### src/rtl/timing_generator.sv
// Master 4004 timing: divides sysclk into the clk1/clk2 quarter phases and sequences
// the eight A1..X3 subcycles, decoding phase-1/phase-2 strobes and SYNC from state.
module timing_generator #(
  parameter int CLK_DIV = 17
) (
  input  logic sysclk,
  input  logic poc,
  output logic clk1,
  output logic clk2,
  output logic a11,
  output logic a21,
  output logic a31,
  output logic m11,
  output logic m21,
  output logic x11,
  output logic x21,
  output logic x31,
  output logic a12,
  output logic a22,
  output logic a32,
  output logic m12,
  output logic m22,
  output logic x12,
  output logic x22,
  output logic x32,
  output logic sync,
  output logic m12_m22_clk1_m11_m12
);

  localparam int DIV_W = (CLK_DIV > 1) ? $clog2(CLK_DIV) : 1;
  localparam logic [DIV_W-1:0] DIV_LAST = DIV_W'(CLK_DIV - 1);

  typedef enum logic [2:0] {
    SUB_A1 = 3'd0,
    SUB_A2 = 3'd1,
    SUB_A3 = 3'd2,
    SUB_M1 = 3'd3,
    SUB_M2 = 3'd4,
    SUB_X1 = 3'd5,
    SUB_X2 = 3'd6,
    SUB_X3 = 3'd7
  } sub_t;

  logic             r_run;
  logic [DIV_W-1:0] r_div;
  logic [1:0]       r_ph;
  sub_t             r_sub;
  logic             r_x3_seen;

  logic             w_div_wrap;
  logic [7:0]       w_sub_oh;
  logic [7:0]       w_s1;
  logic [7:0]       w_s2;
  logic             w_next_lead;

  assign w_div_wrap = (r_div == DIV_LAST);

  // The release edge only arms run so the first A1 ph0 gets its full length.
  always_ff @(posedge sysclk) begin
    if (poc) begin
      r_run     <= 1'b0;
      r_div     <= '0;
      r_ph      <= 2'd0;
      r_sub     <= SUB_A1;
      r_x3_seen <= 1'b0;
    end else if (!r_run) begin
      r_run <= 1'b1;
    end else begin
      if (w_div_wrap) begin
        r_div <= '0;
        r_ph  <= r_ph + 2'd1;
        if (r_ph == 2'd3) begin
          r_sub <= sub_t'(r_sub + 3'd1);
        end
      end else begin
        r_div <= r_div + DIV_W'(1);
      end
      if (r_sub == SUB_X3 && r_ph == 2'd2) begin
        r_x3_seen <= 1'b1;
      end
    end
  end

  always_comb begin
    w_sub_oh        = '0;
    w_sub_oh[r_sub] = r_run;
  end

  // Phase-2 strobes trail by half a subcycle; the X3 tail into A1 only exists once
  // an X3 has actually been reached since reset.
  assign w_next_lead = w_sub_oh[0] & r_x3_seen;
  assign w_s1 = w_sub_oh;
  assign w_s2 = (w_sub_oh & {8{r_ph[1]}})
              | ({w_next_lead, w_sub_oh[7:1]} & {8{~r_ph[1]}});

  assign clk1 = r_run & (r_ph == 2'd0);
  assign clk2 = r_run & (r_ph == 2'd2);

  assign a11 = w_s1[0];
  assign a21 = w_s1[1];
  assign a31 = w_s1[2];
  assign m11 = w_s1[3];
  assign m21 = w_s1[4];
  assign x11 = w_s1[5];
  assign x21 = w_s1[6];
  assign x31 = w_s1[7];

  assign a12 = w_s2[0];
  assign a22 = w_s2[1];
  assign a32 = w_s2[2];
  assign m12 = w_s2[3];
  assign m22 = w_s2[4];
  assign x12 = w_s2[5];
  assign x22 = w_s2[6];
  assign x32 = w_s2[7];

  assign sync = w_sub_oh[7];

  assign m12_m22_clk1_m11_m12 = w_s2[3] | w_s2[4] | (clk1 & ~(w_s1[3] | w_s2[3]));

endmodule
### config.mk
export PLATFORM = ihp-sg13g2
export DESIGN_NAME = timing_generator
export DESIGN_NICKNAME = d
export VERILOG_FILES = /design/src/rtl/timing_generator.sv
export SDC_FILE = /design/constraint.sdc
export NUM_CORES = 1
export LEC_CHECK = 0
export ABC_AREA = 0
export BUFFER_PORTS_ARGS = -buffer_cell sg13g2_buf_1
export CAP_MARGIN = 20
export CORE_AREA = 18 18 81 84
export DETAILED_ROUTE_END_ITERATION = 8
export DIE_AREA = 0 0 99 102
export GPL_ROUTABILITY_DRIVEN = 0
export PLACE_DENSITY = 0.63
export SETUP_SLACK_MARGIN = 0.4
export SLEW_MARGIN = 5
export SYNTH_ARGS = -nofsm -noshare
export SYNTH_HDL_FRONTEND = slang
export SYNTH_SLANG_ARGS = --single-unit
### constraint.sdc
create_clock -name sysclk -period 1.1 [get_ports sysclk]
set_input_delay 0.165 -clock sysclk [delete_from_list [all_inputs] [get_ports sysclk]]
set_output_delay 0.165 -clock sysclk [all_outputs]
set_load 0.005 [all_outputs]
* Yosys cells after proc, flatten, opt, wreduce, memory -nomap -nowiden
Index checks and enable logic that the tools add are counted.
** Storage, ports and cells
- Flip-flop bits (word level) :: 12
- Input bits :: 2
- Output and inout bits :: 20
- Logic and storage cells :: 37
** Operators by class
- Add/subtract/negate cells :: 3
- Magnitude comparators :: 2
- Eq/ne operators :: 4
- Muxes and demuxes :: 4
- Bitwise logic cells :: 13
- Reduce and logical (&&, ||, !) cells :: 6
** Operators with widths (number)
- $and 8x8->8 :: 3
- $or 8x8->8 :: 1
- $add 5x1->5 const B :: 1
- $eq 5x5->1 const B :: 1
- $mux 5 :: 1
- $and 1x1->1 :: 4
- $eq 2x2->1 const B :: 2
- $lt 3x4->1 const B :: 1
- $reduce_and 2->1 :: 2
- $add 3x1->3 const B :: 1
- $demux 1 s3 :: 1
- $eq 3x3->1 const B :: 1
- $ge 3x1->1 const B :: 1
- $or 1x1->1 :: 3
- $reduce_and 3->1 :: 1
- $add 2x1->2 const B :: 1
- $logic_and 1x1->1 :: 2
- $logic_not 2->1 :: 1
- $mux 1 :: 2
- $not 1->1 :: 2

* Logic depth before layout (Yosys ltp)
Gate-level depths: netlist of the first run.
- Depth in word-level cells :: 12
- Gate-level depth with buffers :: 5
- Mapped depth without buffers :: 4

* Least setup slack after synthesis of the first run
OpenSTA, ideal clock, no wires.
- Path type :: flip-flop to flip-flop
- Start point :: register r_ph[1]
- End point :: register r_sub[1]
- Setup time :: 0.126 ns
- Arrival time :: 0.783 ns
- Path slack :: 0.191 ns
- Cell stages (with the launch flop) :: 5
- Buffers on the path :: 0
- Clock period less this slack :: 0.909 ns
- Cell sequence :: dfrbpq_1 and2_1 nand4_1 or3_1 a21oi_1
** On the way
- Longest elaborated chain between the ends :: 2
** Ends and longest elaborated chain
- start: declaration :: line 46 : logic [1:0] r_ph;
- start signal: assignment :: line 71 : r_ph <= r_ph + 2'd1;
- $eq 2x2->1 :: line 72 : if (r_ph == 2'd3) begin
- $reduce_and 3->1 (no source line)
- end signal: assignment :: line 73 : r_sub <= sub_t'(r_sub + 3'd1);
- end: declaration :: line 47 : sub_t r_sub;
No other way between the ends.
A chain may end at the register's enable or synchronous reset.

* Final worst setup path of the first run
- Start point :: register r_sub[0]
- End point :: output port m12_m22_clk1_m11_m12
** On the way
- Longest elaborated chain between the ends :: 11
- Elaborated cells on any way between the ends :: 14
- Those cells by class :: order compare: 2; mux: 2; bitwise: 9; reduce/logical: 1
** Ends and longest elaborated chain
- $lt 3x4->1 (implied by the code) / $ge 3x1->1 (equally long branches) :: line 86 : w_sub_oh[r_sub] = r_run;
- $logic_and 1x1->1 (implied by the code) :: line 86
- $mux 1 (implied by the code) :: line 86
- $demux 1 s3 (*) :: line 86
- $and 8x8->8 (no source line) (*)
- $and 8x8->8 (on tied branches) :: line 93, 94
- $or 8x8->8 :: line 94 : | ({w_next_lead, w_sub_oh[7:1]} & {8{~r_ph[1]}});
- $or 1x1->1 :: line 119 : assign m12_m22_clk1_m11_m12 = w_s2[3] | w_s2[4] | (clk1 & ~(w_s1[3] | w_s2[3]));
- $not 1->1 :: line 119
- $and 1x1->1 :: line 119
- $or 1x1->1 (*) :: line 119
- end: declaration :: line 27 : output logic m12_m22_clk1_m11_m12
Mark *: on every way between the ends. The rest lies on a longest branch, timed or not.

==> results.json, run 1 <==
{
  "status": "completed",
  "layout_commonest_cell": "buf_1",
  "startpoint": "r_sub[0]$_SDFFE_PP0P_",
  "maxSlewHeadroom_pct": 93.8,
  "crit_type": "reg2out",
  "setup-violations-final": 0,
  "rsz0062_at_grt": "yes",
  "max_cap_violations": 0,
  "viasPerCell": 5.25,
  "io_buffers": 21,
  "clkPwrFrac_pct": 17.2,
  "fin_area_sq_um": 2290,
  "combPwrFrac_pct": 8.1,
  "firstDrtPassIters": 4,
  "peakVddDrop_mv": 3.69,
  "final_util_pct": 57.0,
  "coreArea_sq_um": 4010,
  "drt-total-wl_microns": 3340,
  "swShare_pct": 15.5,
  "fmax_mhz": 915,
  "critPathTopFamily": "buffers and inverters",
  "place_inst": 139,
  "tritoncts": "built",
  "crit_buf_inv": 3,
  "synth_cells": 108,
  "dieArea_sq_um": 10100,
  "drive_gt1_share_pct": 42.2,
  "worstPathArrival_ps": 930,
  "p_int_uw": 687,
  "netSwitchingPower_uw": 126,
  "finalPower_uw": 813,
  "clockBufferDepth": 2,
  "place_area_sq_um": 1690,
  "antenna_left": 0,
  "clock_sinks": 12,
  "ys_warn_count": 1,
  "grt_max_degree": 9,
  "initial_core_util_pct": 36.5,
  "ys_ff_latch": 12,
  "reg2reg_from": "r_run$_DFF_P_",
  "clock_latency_ps": 170,
  "ys.flop_type": "dfrbpq_1",
  "antenna_cells": 0,
  "min-delay-start": "poc",
  "antenna_found_initial": 0,
  "cts_max_level": 1,
  "hold_violations": 0,
  "crit_fanout": 8,
  "nets": 177,
  "drc": 0,
  "slowest_stage": "dfrbpq_2",
  "finalCritPeriodShare_pct": 99.4,
  "tap_cells": 0,
  "grt_pass1_wl_microns": 5100,
  "postSynthAreaPerCell_sq_um": 13.6,
  "cellLeakagePower_nw": 121,
  "vias": 909,
  "slowest_delay_ps": 240,
  "root_buffer": "buf_2",
  "end_kind": "output port",
  "power.density_nw_per_um2": 355,
  "cp-start-kind": "flip-flop",
  "wl_per_cell_microns": 19.3,
  "worstMarginPinSlew_ps": 154,
  "final_cell_mix": "buf_1, buf_2, nor2_2, nor2_1, tiehi",
  "netlist_area_sq_um": 1460,
  "grt.overflow.total": 0,
  "areaGrowthSynthToFinish_pct": 56.1,
  "hp-class": "in2reg",
  "final_cells": 173,
  "drv_fanout": 0,
  "track_usage_pct": 4.50,
  "die_h_microns": 102,
  "path_clk_slew_ps": 60,
  "drt-initial-drc-count": 50,
  "finClkSkew_ps": 0.500,
  "synth.distinct_cells": 25,
  "grt_pass1_vias": 829,
  "dp_hpwl_microns": 2240,
  "crit_top_cell": "buf_1",
  "synth-seq-area-share_pct": 40.1,
  "rows": 17,
  "die_w_microns": 99,
  "worstPathCellList": "buf_1, inv_2, a221oi_1, nor2_1, buf_1",
  "required_ps": 940,
  "drv_slew": 0,
  "cts_inserted_buffers": 3,
  "pin_count": 22,
  "seqPwrFrac_pct": 74.6,
  "min_period_ps": 1090
}
[kinds of logic (layout without fill, tap and decap cells)]
logic type | after synthesis | after routing | share of synthesized area, %
simple gates | 64 | 64 | 37.5
flops | 12 | 12 | 40.1
buf+inv | 12 | 66 | 6.57
compound gates | 11 | 11 | 7.31
xor+xnor | 8 | 8 | 7.93
other cells | 1 | 12 | 0.496
[per-stage QoR]
step / setup slack, ps / hold slack [ps] / setup TNS (ps)
2_1_floorplan: 216 / 282 / 0
3_3_place_gp: 143 / 305 / 0
3_5_place_dp: 91.1 / 307 / 0
4_1_cts: 61.6 / 203 / 0
5_1_grt: -69.0 / 194 / -103
6_report: 6.52 / 195 / 0
[worst reg2reg max path: cells and delay by family (launching register included)]
kind	cells	stage delay, ps
AOI/OAI and AO/OA	1	60
DFF	1	230
and+or+nand+nor	3	370
buffers and inverters	2	190
[layer usage]
layer | routed length (microns) | global-route usage (%) | share of wire, % | up-vias
Metal5 | 0 | 0 | 0 | -
Metal4 | 163 | 0 | 4.9 | 0
Metal3 | 1370 | 6.02 | 41 | 35
Metal2 | 1800 | 12.6 | 54 | 396
Metal1 | - | - | - | 478
[path summary, 6_finish.rpt]
kind                                                to  slack (ps)  cells past startpoint
worst min-delay path             r_sub[1]$_SDFFE_PP0P_         190                      2
worst max register to register   r_sub[2]$_SDFFE_PP0P_         130                      6
worst min register to register  r_x3_seen$_SDFFE_PP0P_         320                      2
worst max-delay path              m12_m22_clk1_m11_m12           7                      5
[layout make-up]
class                   instances  area, sq um
fillers                       241         1720
multi-input cells              83          882
repair buffers                 58          642
flip-flops and latches         12          601
tie cells                      12         87.1
inverters                       5         47.2
clock buffers                   3         27.2
[cells in the mapped netlist (3+ instances only)]
cell      instances  area share, %
buf_1             5            2.5
inv_1             5            1.9
dfrbpq_1         12             40
o21ai_1           5            3.1
xnor2_1           3            3.0
xor2_1            5            5.0
nor3_1            4            2.5
nand3_1           7            4.3
and2_1            4            2.5
nor2_1           27             13
a21oi_1           4            2.5
nand2_1           5            2.5
nor2b_1           3            1.9
nand4_1           4            3.0
[repair_timing]
item	in CTS	in global routing
endpoints found under the setup margin	30	30
pin swaps	16	14
setup buffers	17	14
hold buffers	0	0
gates resized for setup	35	37
cloned	0	0
[registers in the layout, indices dropped and copies added, names as in the netlist]
name / cells
r_div: 5
r_sub: 3
r_ph: 2
r_run: 1
r_x3_seen: 1
[power groups by stage]
stage	Combinational (mW)	Sequential, mW	Clock (mW)
floorplan	0.0313	0.613	0
finish	0.0660	0.606	0.140
global route	0.0715	0.605	0.165
global placement	0.0353	0.616	0
detailed placement	0.0355	0.616	0
CTS	0.0415	0.604	0.144
(Power assumes the default switching activity.)
==> run 2, diff against run 1 <==
Settings changed: SETUP_SLACK_MARGIN 0.4 to 0.3, SLEW_MARGIN 5 to unset.
==> run 2 against run 1 <==
Compared with the run above: cell count stayed put; die area is the same; largest cell class unchanged; via count up 5.4%; wire length is 9.7% higher; global-route usage grew 0.40 points; sequential share of layout area up 0.28 points; flip-flop and latch count unchanged; the flow now finishes with violations (negative setup slack); clock-buffer cell count did not move; design area is 1.3% lower.
==> results.json, run 2 (same netlist as run 1, synthesis figures left out) <==
{
  "path_clk_slew_ps": 70,
  "drt-total-wl_microns": 3660,
  "required_ps": 940,
  "dieArea_sq_um": 10100,
  "p_int_uw": 687,
  "clock_sinks": 12,
  "antenna_cells": 0,
  "maxSlewHeadroom_pct": 92.7,
  "drive_gt1_share_pct": 33.5,
  "crit_type": "reg2out",
  "setup_tns_ps": -58.9,
  "seqCellArea_sq_um": 599,
  "critPathTopFamily": "compound AO/OA/AOI/OAI gates",
  "regMostFlops": "r_div",
  "setup-violations-final": 1,
  "tritoncts": "built",
  "hold_violations": 0,
  "finClkSkew_ps": 5.44,
  "layout_commonest_cell": "buf_1",
  "drc": 0,
  "worstMarginPinSlew_ps": 184,
  "root_buffer": "buf_2",
  "hold-worst-slack_ps": 176,
  "end_kind": "output port",
  "grt_pass1_vias": 897,
  "wl_metal3_microns": 1400,
  "nets": 177,
  "rows": 17,
  "initial_core_util_pct": 36.5,
  "drv_slew": 0,
  "fmax_mhz": 863,
  "firstDrtPassIters": 4,
  "final_cells": 173,
  "antenna_found_initial": 0,
  "largest_reg_flops": 5,
  "peakVddDrop_mv": 3.04,
  "worstPathCellList": "buf_1, nor2b_2, o21ai_1, a221oi_1, nor2_1, buf_2",
  "slowest_delay_ps": 210,
  "die_w_microns": 99,
  "die_h_microns": 102,
  "seqPwrFrac_pct": 74.2,
  "track_usage_pct": 4.89,
  "finalCritPeriodShare_pct": 105,
  "vias": 958,
  "hp-class": "in2reg",
  "combPwrFrac_pct": 8.1,
  "worstPathArrival_ps": 990,
  "dp_hpwl_microns": 2320,
  "fin_ws_ps": -58.9,
  "place_inst": 139,
  "fin_area_sq_um": 2260,
  "crit_fanout": 3,
  "clock_latency_ps": 170,
  "antenna_left": 0,
  "cp-start-kind": "flip-flop",
  "power.density_nw_per_um2": 363,
  "grt.overflow.total": 0,
  "violations": "negative setup slack",
  "metal2Wirelength_microns": 1970,
  "fillers": 231,
  "netSwitchingPower_uw": 130,
  "multiInputGateArea_sq_um": 851,
  "finalPower_uw": 818,
  "io_buffers": 21,
  "cts_max_level": 1,
  "grt_pass1_wl_microns": 5490,
  "dr_wl_metal4_microns": 291,
  "cts_inserted_buffers": 3,
  "slowest_stage": "dfrbpq_2",
  "wl_per_cell_microns": 21.2,
  "cellLeakagePower_nw": 124,
  "final_cell_mix": "buf_1, nor2_1, buf_2",
  "clkPwrFrac_pct": 17.7,
  "crit_buf_inv": 2,
  "status": "finished, violations left",
  "swShare_pct": 15.9,
  "min_period_ps": 1160,
  "viasPerCell": 5.54,
  "tap_cells": 0,
  "coreArea_sq_um": 4010,
  "max_cap_violations": 0,
  "clockBufferDepth": 2,
  "place_area_sq_um": 1680,
  "drt-initial-drc-count": 157,
  "areaGrowthSynthToFinish_pct": 54.0,
  "top_regs": "r_div x5, r_sub x3, r_ph x2",
  "grt_max_degree": 9,
  "drv_fanout": 0,
  "pin_count": 22,
  "rsz0062_at_grt": "yes"
}
-- run 2: cell count changes in the layout (fill, tap and decap cells not counted), moves of 2 or more --
cell / before / now
nor2_1: 14 / 21
nor2_2: 14 / 7
buf_1: 26 / 32
buf_2: 24 / 20
buf_4: 2 / 0
nand2_1: 1 / 3
nand2_2: 4 / 2
-- run 2: per-layer routing --
metal / global-route usage [%] / vias up / share of wire (%)
Metal2: 13.3 / 428 / 54
Metal5: 0 / - / 0
Metal1: - / 481 / -
Metal4: 0.517 / 0 / 7.9
Metal3: 6.50 / 49 / 38
-- run 2: cell type report --
| class | count | area share [%] |
|---|---|---|
| clock buffers | 3 | 1.21 |
| inverters | 5 | 2.17 |
| multi-input cells | 83 | 37.7 |
| flip-flops and latches | 12 | 26.5 |
| tie cells | 12 | 3.86 |
| repair buffers | 58 | 28.5 |
-- run 2: final timing paths --
check | startpoint | endpoint | slack (ps) | cells after the start
max | r_ph[0]$_SDFFE_PP0P_ | m12_m22_clk1_m11_m12 | -60 | 6
min | poc | r_div[1]$_SDFFE_PP0P_ | 180 | 2
max reg2reg | r_ph[1]$_SDFFE_PP0P_ | r_sub[1]$_SDFFE_PP0P_ | 40 | 7
min reg2reg | r_x3_seen$_SDFFE_PP0P_ | r_x3_seen$_SDFFE_PP0P_ | 310 | 2
-- run 2: stage by stage --
stage / setup WS, ps / util, %
6_report: -58.9 / 56.2
5_1_grt: -155 / 56.2
4_1_cts: 44.7 / 49.3
3_5_place_dp: 42.5 / 41.9
3_3_place_gp: 106 / 41.9
2_1_floorplan: 216 / -
-- run 2: repair_timing --
| item | in CTS | in global routing |
|---|---|---|
| resized for setup | 25 | 35 |
| endpoints found under the setup margin | 30 | 31 |
| hold buffers | 0 | 0 |
| setup buffers | 24 | 7 |
| pin swaps | 11 | 21 |
-- run 2: power by group through the flow --
| stage | Combinational (mW) | Clock [mW] | Sequential, mW |
|---|---|---|---|
| 3_5_place_dp | 0.0354 | 0 | 0.616 |
| 4_1_cts | 0.0474 | 0.148 | 0.605 |
| 5_1_grt | 0.0718 | 0.166 | 0.606 |
| 2_1_floorplan | 0.0286 | 0 | 0.612 |
| 6_report | 0.0658 | 0.145 | 0.607 |
| 3_3_place_gp | 0.0350 | 0 | 0.615 |
==> run 3, diff against run 2 <==
Settings changed: PLACE_DENSITY 0.63 to unset, PLACE_DENSITY_LB_ADDON set to 0.12.
==> run 3 against run 2 <==
Compared with the run above: the flow now finishes without violations; design area is 4.6% lower; critical endpoint unchanged; highest routed layer unchanged; largest power group unchanged; die area stayed put; first-iteration DRC count is 53% lower; wire length is 13% lower; maximum frequency is 9.5% higher.
==> results.json, run 3 (same netlist as run 1, synthesis figures left out) <==
{
  "finalCritPeriodShare_pct": 96.2,
  "worstPathCellList": "nand3_1, nor2_2, a221oi_1, nor2_1, buf_2",
  "slowest_stage": "dfrbpq_2",
  "holdBufCountCts": 0,
  "slowest_delay_ps": 250,
  "holdPathEnd": "r_sub[2]$_SDFFE_PP0P_",
  "finClkSkew_ps": 0.473,
  "drv_slew": 0,
  "end_kind": "output port",
  "drc": 0,
  "io_buffers": 21,
  "max_cap_violations": 0,
  "drive_gt1_share_pct": 33.7,
  "crit_type": "reg2out",
  "clock_sinks": 12,
  "min_period_ps": 1060,
  "root_buffer": "buf_2",
  "tritoncts": "built",
  "cp-start-kind": "flip-flop",
  "path_clk_slew_ps": 70,
  "antenna_found_initial": 0,
  "reg2reg_from": "r_ph[1]$_SDFFE_PP0P_",
  "largest_reg_flops": 5,
  "dieArea_sq_um": 10100,
  "clockBufferDepth": 2,
  "die_w_microns": 99,
  "layout_commonest_cell": "buf_2",
  "min-delay-start": "poc",
  "grt_max_degree": 9,
  "tap_cells": 0,
  "track_usage_pct": 4.61,
  "nets": 170,
  "ff2ff_setup_slack_ps": 120,
  "grt_pass1_wl_microns": 5250,
  "initial_core_util_pct": 36.5,
  "ff2ff_path_depth": 7,
  "coreArea_sq_um": 4010,
  "place_area_sq_um": 1700,
  "antenna_left": 0,
  "r2r-end": "r_sub[0]$_SDFFE_PP0P_",
  "rows": 17,
  "critPathTopFamily": "simple AND/OR/NAND/NOR gates",
  "setup-violations-final": 0,
  "place_inst": 141,
  "dp_hpwl_microns": 2220,
  "top_regs": "r_div x5, r_sub x3, r_ph x2",
  "grt_pass1_vias": 889,
  "clock_latency_ps": 160,
  "fin_ws_ps": 41.8,
  "antenna_cells": 0,
  "hold-worst-slack_ps": 254,
  "fmax_mhz": 945,
  "viasPerCell": 5.24,
  "crit_fanout": 8,
  "hold_violations": 0,
  "status": "completed",
  "final_cell_mix": "buf_2, buf_1, nor2_1",
  "crit_buf_inv": 1,
  "wl_per_cell_microns": 19.1,
  "vias": 870,
  "areaGrowthSynthToFinish_pct": 47.0,
  "rsz0062_at_grt": "yes",
  "cts_inserted_buffers": 3,
  "required_ps": 940,
  "worstPathArrival_ps": 890,
  "cts_max_level": 1,
  "fin_area_sq_um": 2150,
  "firstDrtPassIters": 4,
  "grt.overflow.total": 0,
  "drt-total-wl_microns": 3170,
  "drt-initial-drc-count": 74,
  "pin_count": 22,
  "min_path_cells": 2,
  "die_h_microns": 102,
  "final_cells": 166,
  "worstMarginPinSlew_ps": 195,
  "drv_fanout": 0,
  "maxSlewHeadroom_pct": 92.2,
  "power.density_nw_per_um2": 378,
  "hp-class": "in2reg",
  "regMostFlops": "r_div",
  "final_util_pct": 53.7,
  "pre_cts_ws_ps": 121,
  "cellLeakagePower_nw": 125,
  "peakVddDrop_mv": 4.71
}
==> run 3: cell types whose count changed in the layout (fill, tap and decap cells not counted), moves of 2 or more <==
| cell | delta |
|---|---|
| inv_1 | +2 |
| buf_8 | -3 |
| buf_1 | -9 |
| buf_2 | +4 |
==> run 3: what timing repair did <==
action	CTS	global route
pin swaps	20	9
resized for setup	35	23
setup buffers	19	3
setup endpoints to repair	27	31
==> run 3: per-layer routing <==
layer / share of wire [%] / routed length, microns / global-route usage (%) / vias to the layer above
Metal1: - / - / - / 467
Metal2: 56 / 1780 / 13.0 / 389
Metal3: 42 / 1330 / 6.17 / 14
Metal4: 1.8 / 56 / 0 / 0
Metal5: 0 / 0 / 0 / -
==> run 3: power by group <==
part / total, mW / internal, mW / switching [mW]
registers: 0.606 / 0.596 / 0.00945
clock network: 0.139 / 0.0546 / 0.0845
logic: 0.0687 / 0.0388 / 0.0299
total: 0.814 / 0.690 / 0.124
==> run 3: layout make-up <==
cell class / count / area, sq um
fillers: 250 / 1860
clock buffers: 3 / 27.2
inverters: 5 / 41.7
multi-input cells: 83 / 840
tie cells: 12 / 87.1
flip-flops and latches: 12 / 599
repair buffers: 51 / 557
==> run 3: how the worst max path moves through the flow <==
stage	start	endpoint	slack, ps	depth (start not counted)
after detailed placement	r_run$_DFF_P_	r_sub[2]$_SDFFE_PP0P_	120	5
after floorplan	r_div[4]$_SDFFE_PP0P_	r_sub[1]$_SDFFE_PP0P_	220	4
after CTS	r_sub[2]$_SDFFE_PP0P_	m12_m22_clk1_m11_m12	50	6
final	r_ph[1]$_SDFFE_PP0P_	m12_m22_clk1_m11_m12	40	5
after global placement	r_sub[2]$_SDFFE_PP0P_	m12_m22_clk1_m11_m12	160	6
after global routing	r_sub[0]$_SDFFE_PP0P_	m12_m22_clk1_m11_m12	-70	5
==> run 3: through the flow <==
step	total power [mW]	setup TNS, ps
after CTS	0.806	0
after global routing	0.841	-138
after floorplan	0.640	0
after global placement	0.651	0
after detailed placement	0.651	0
final	0.814	0
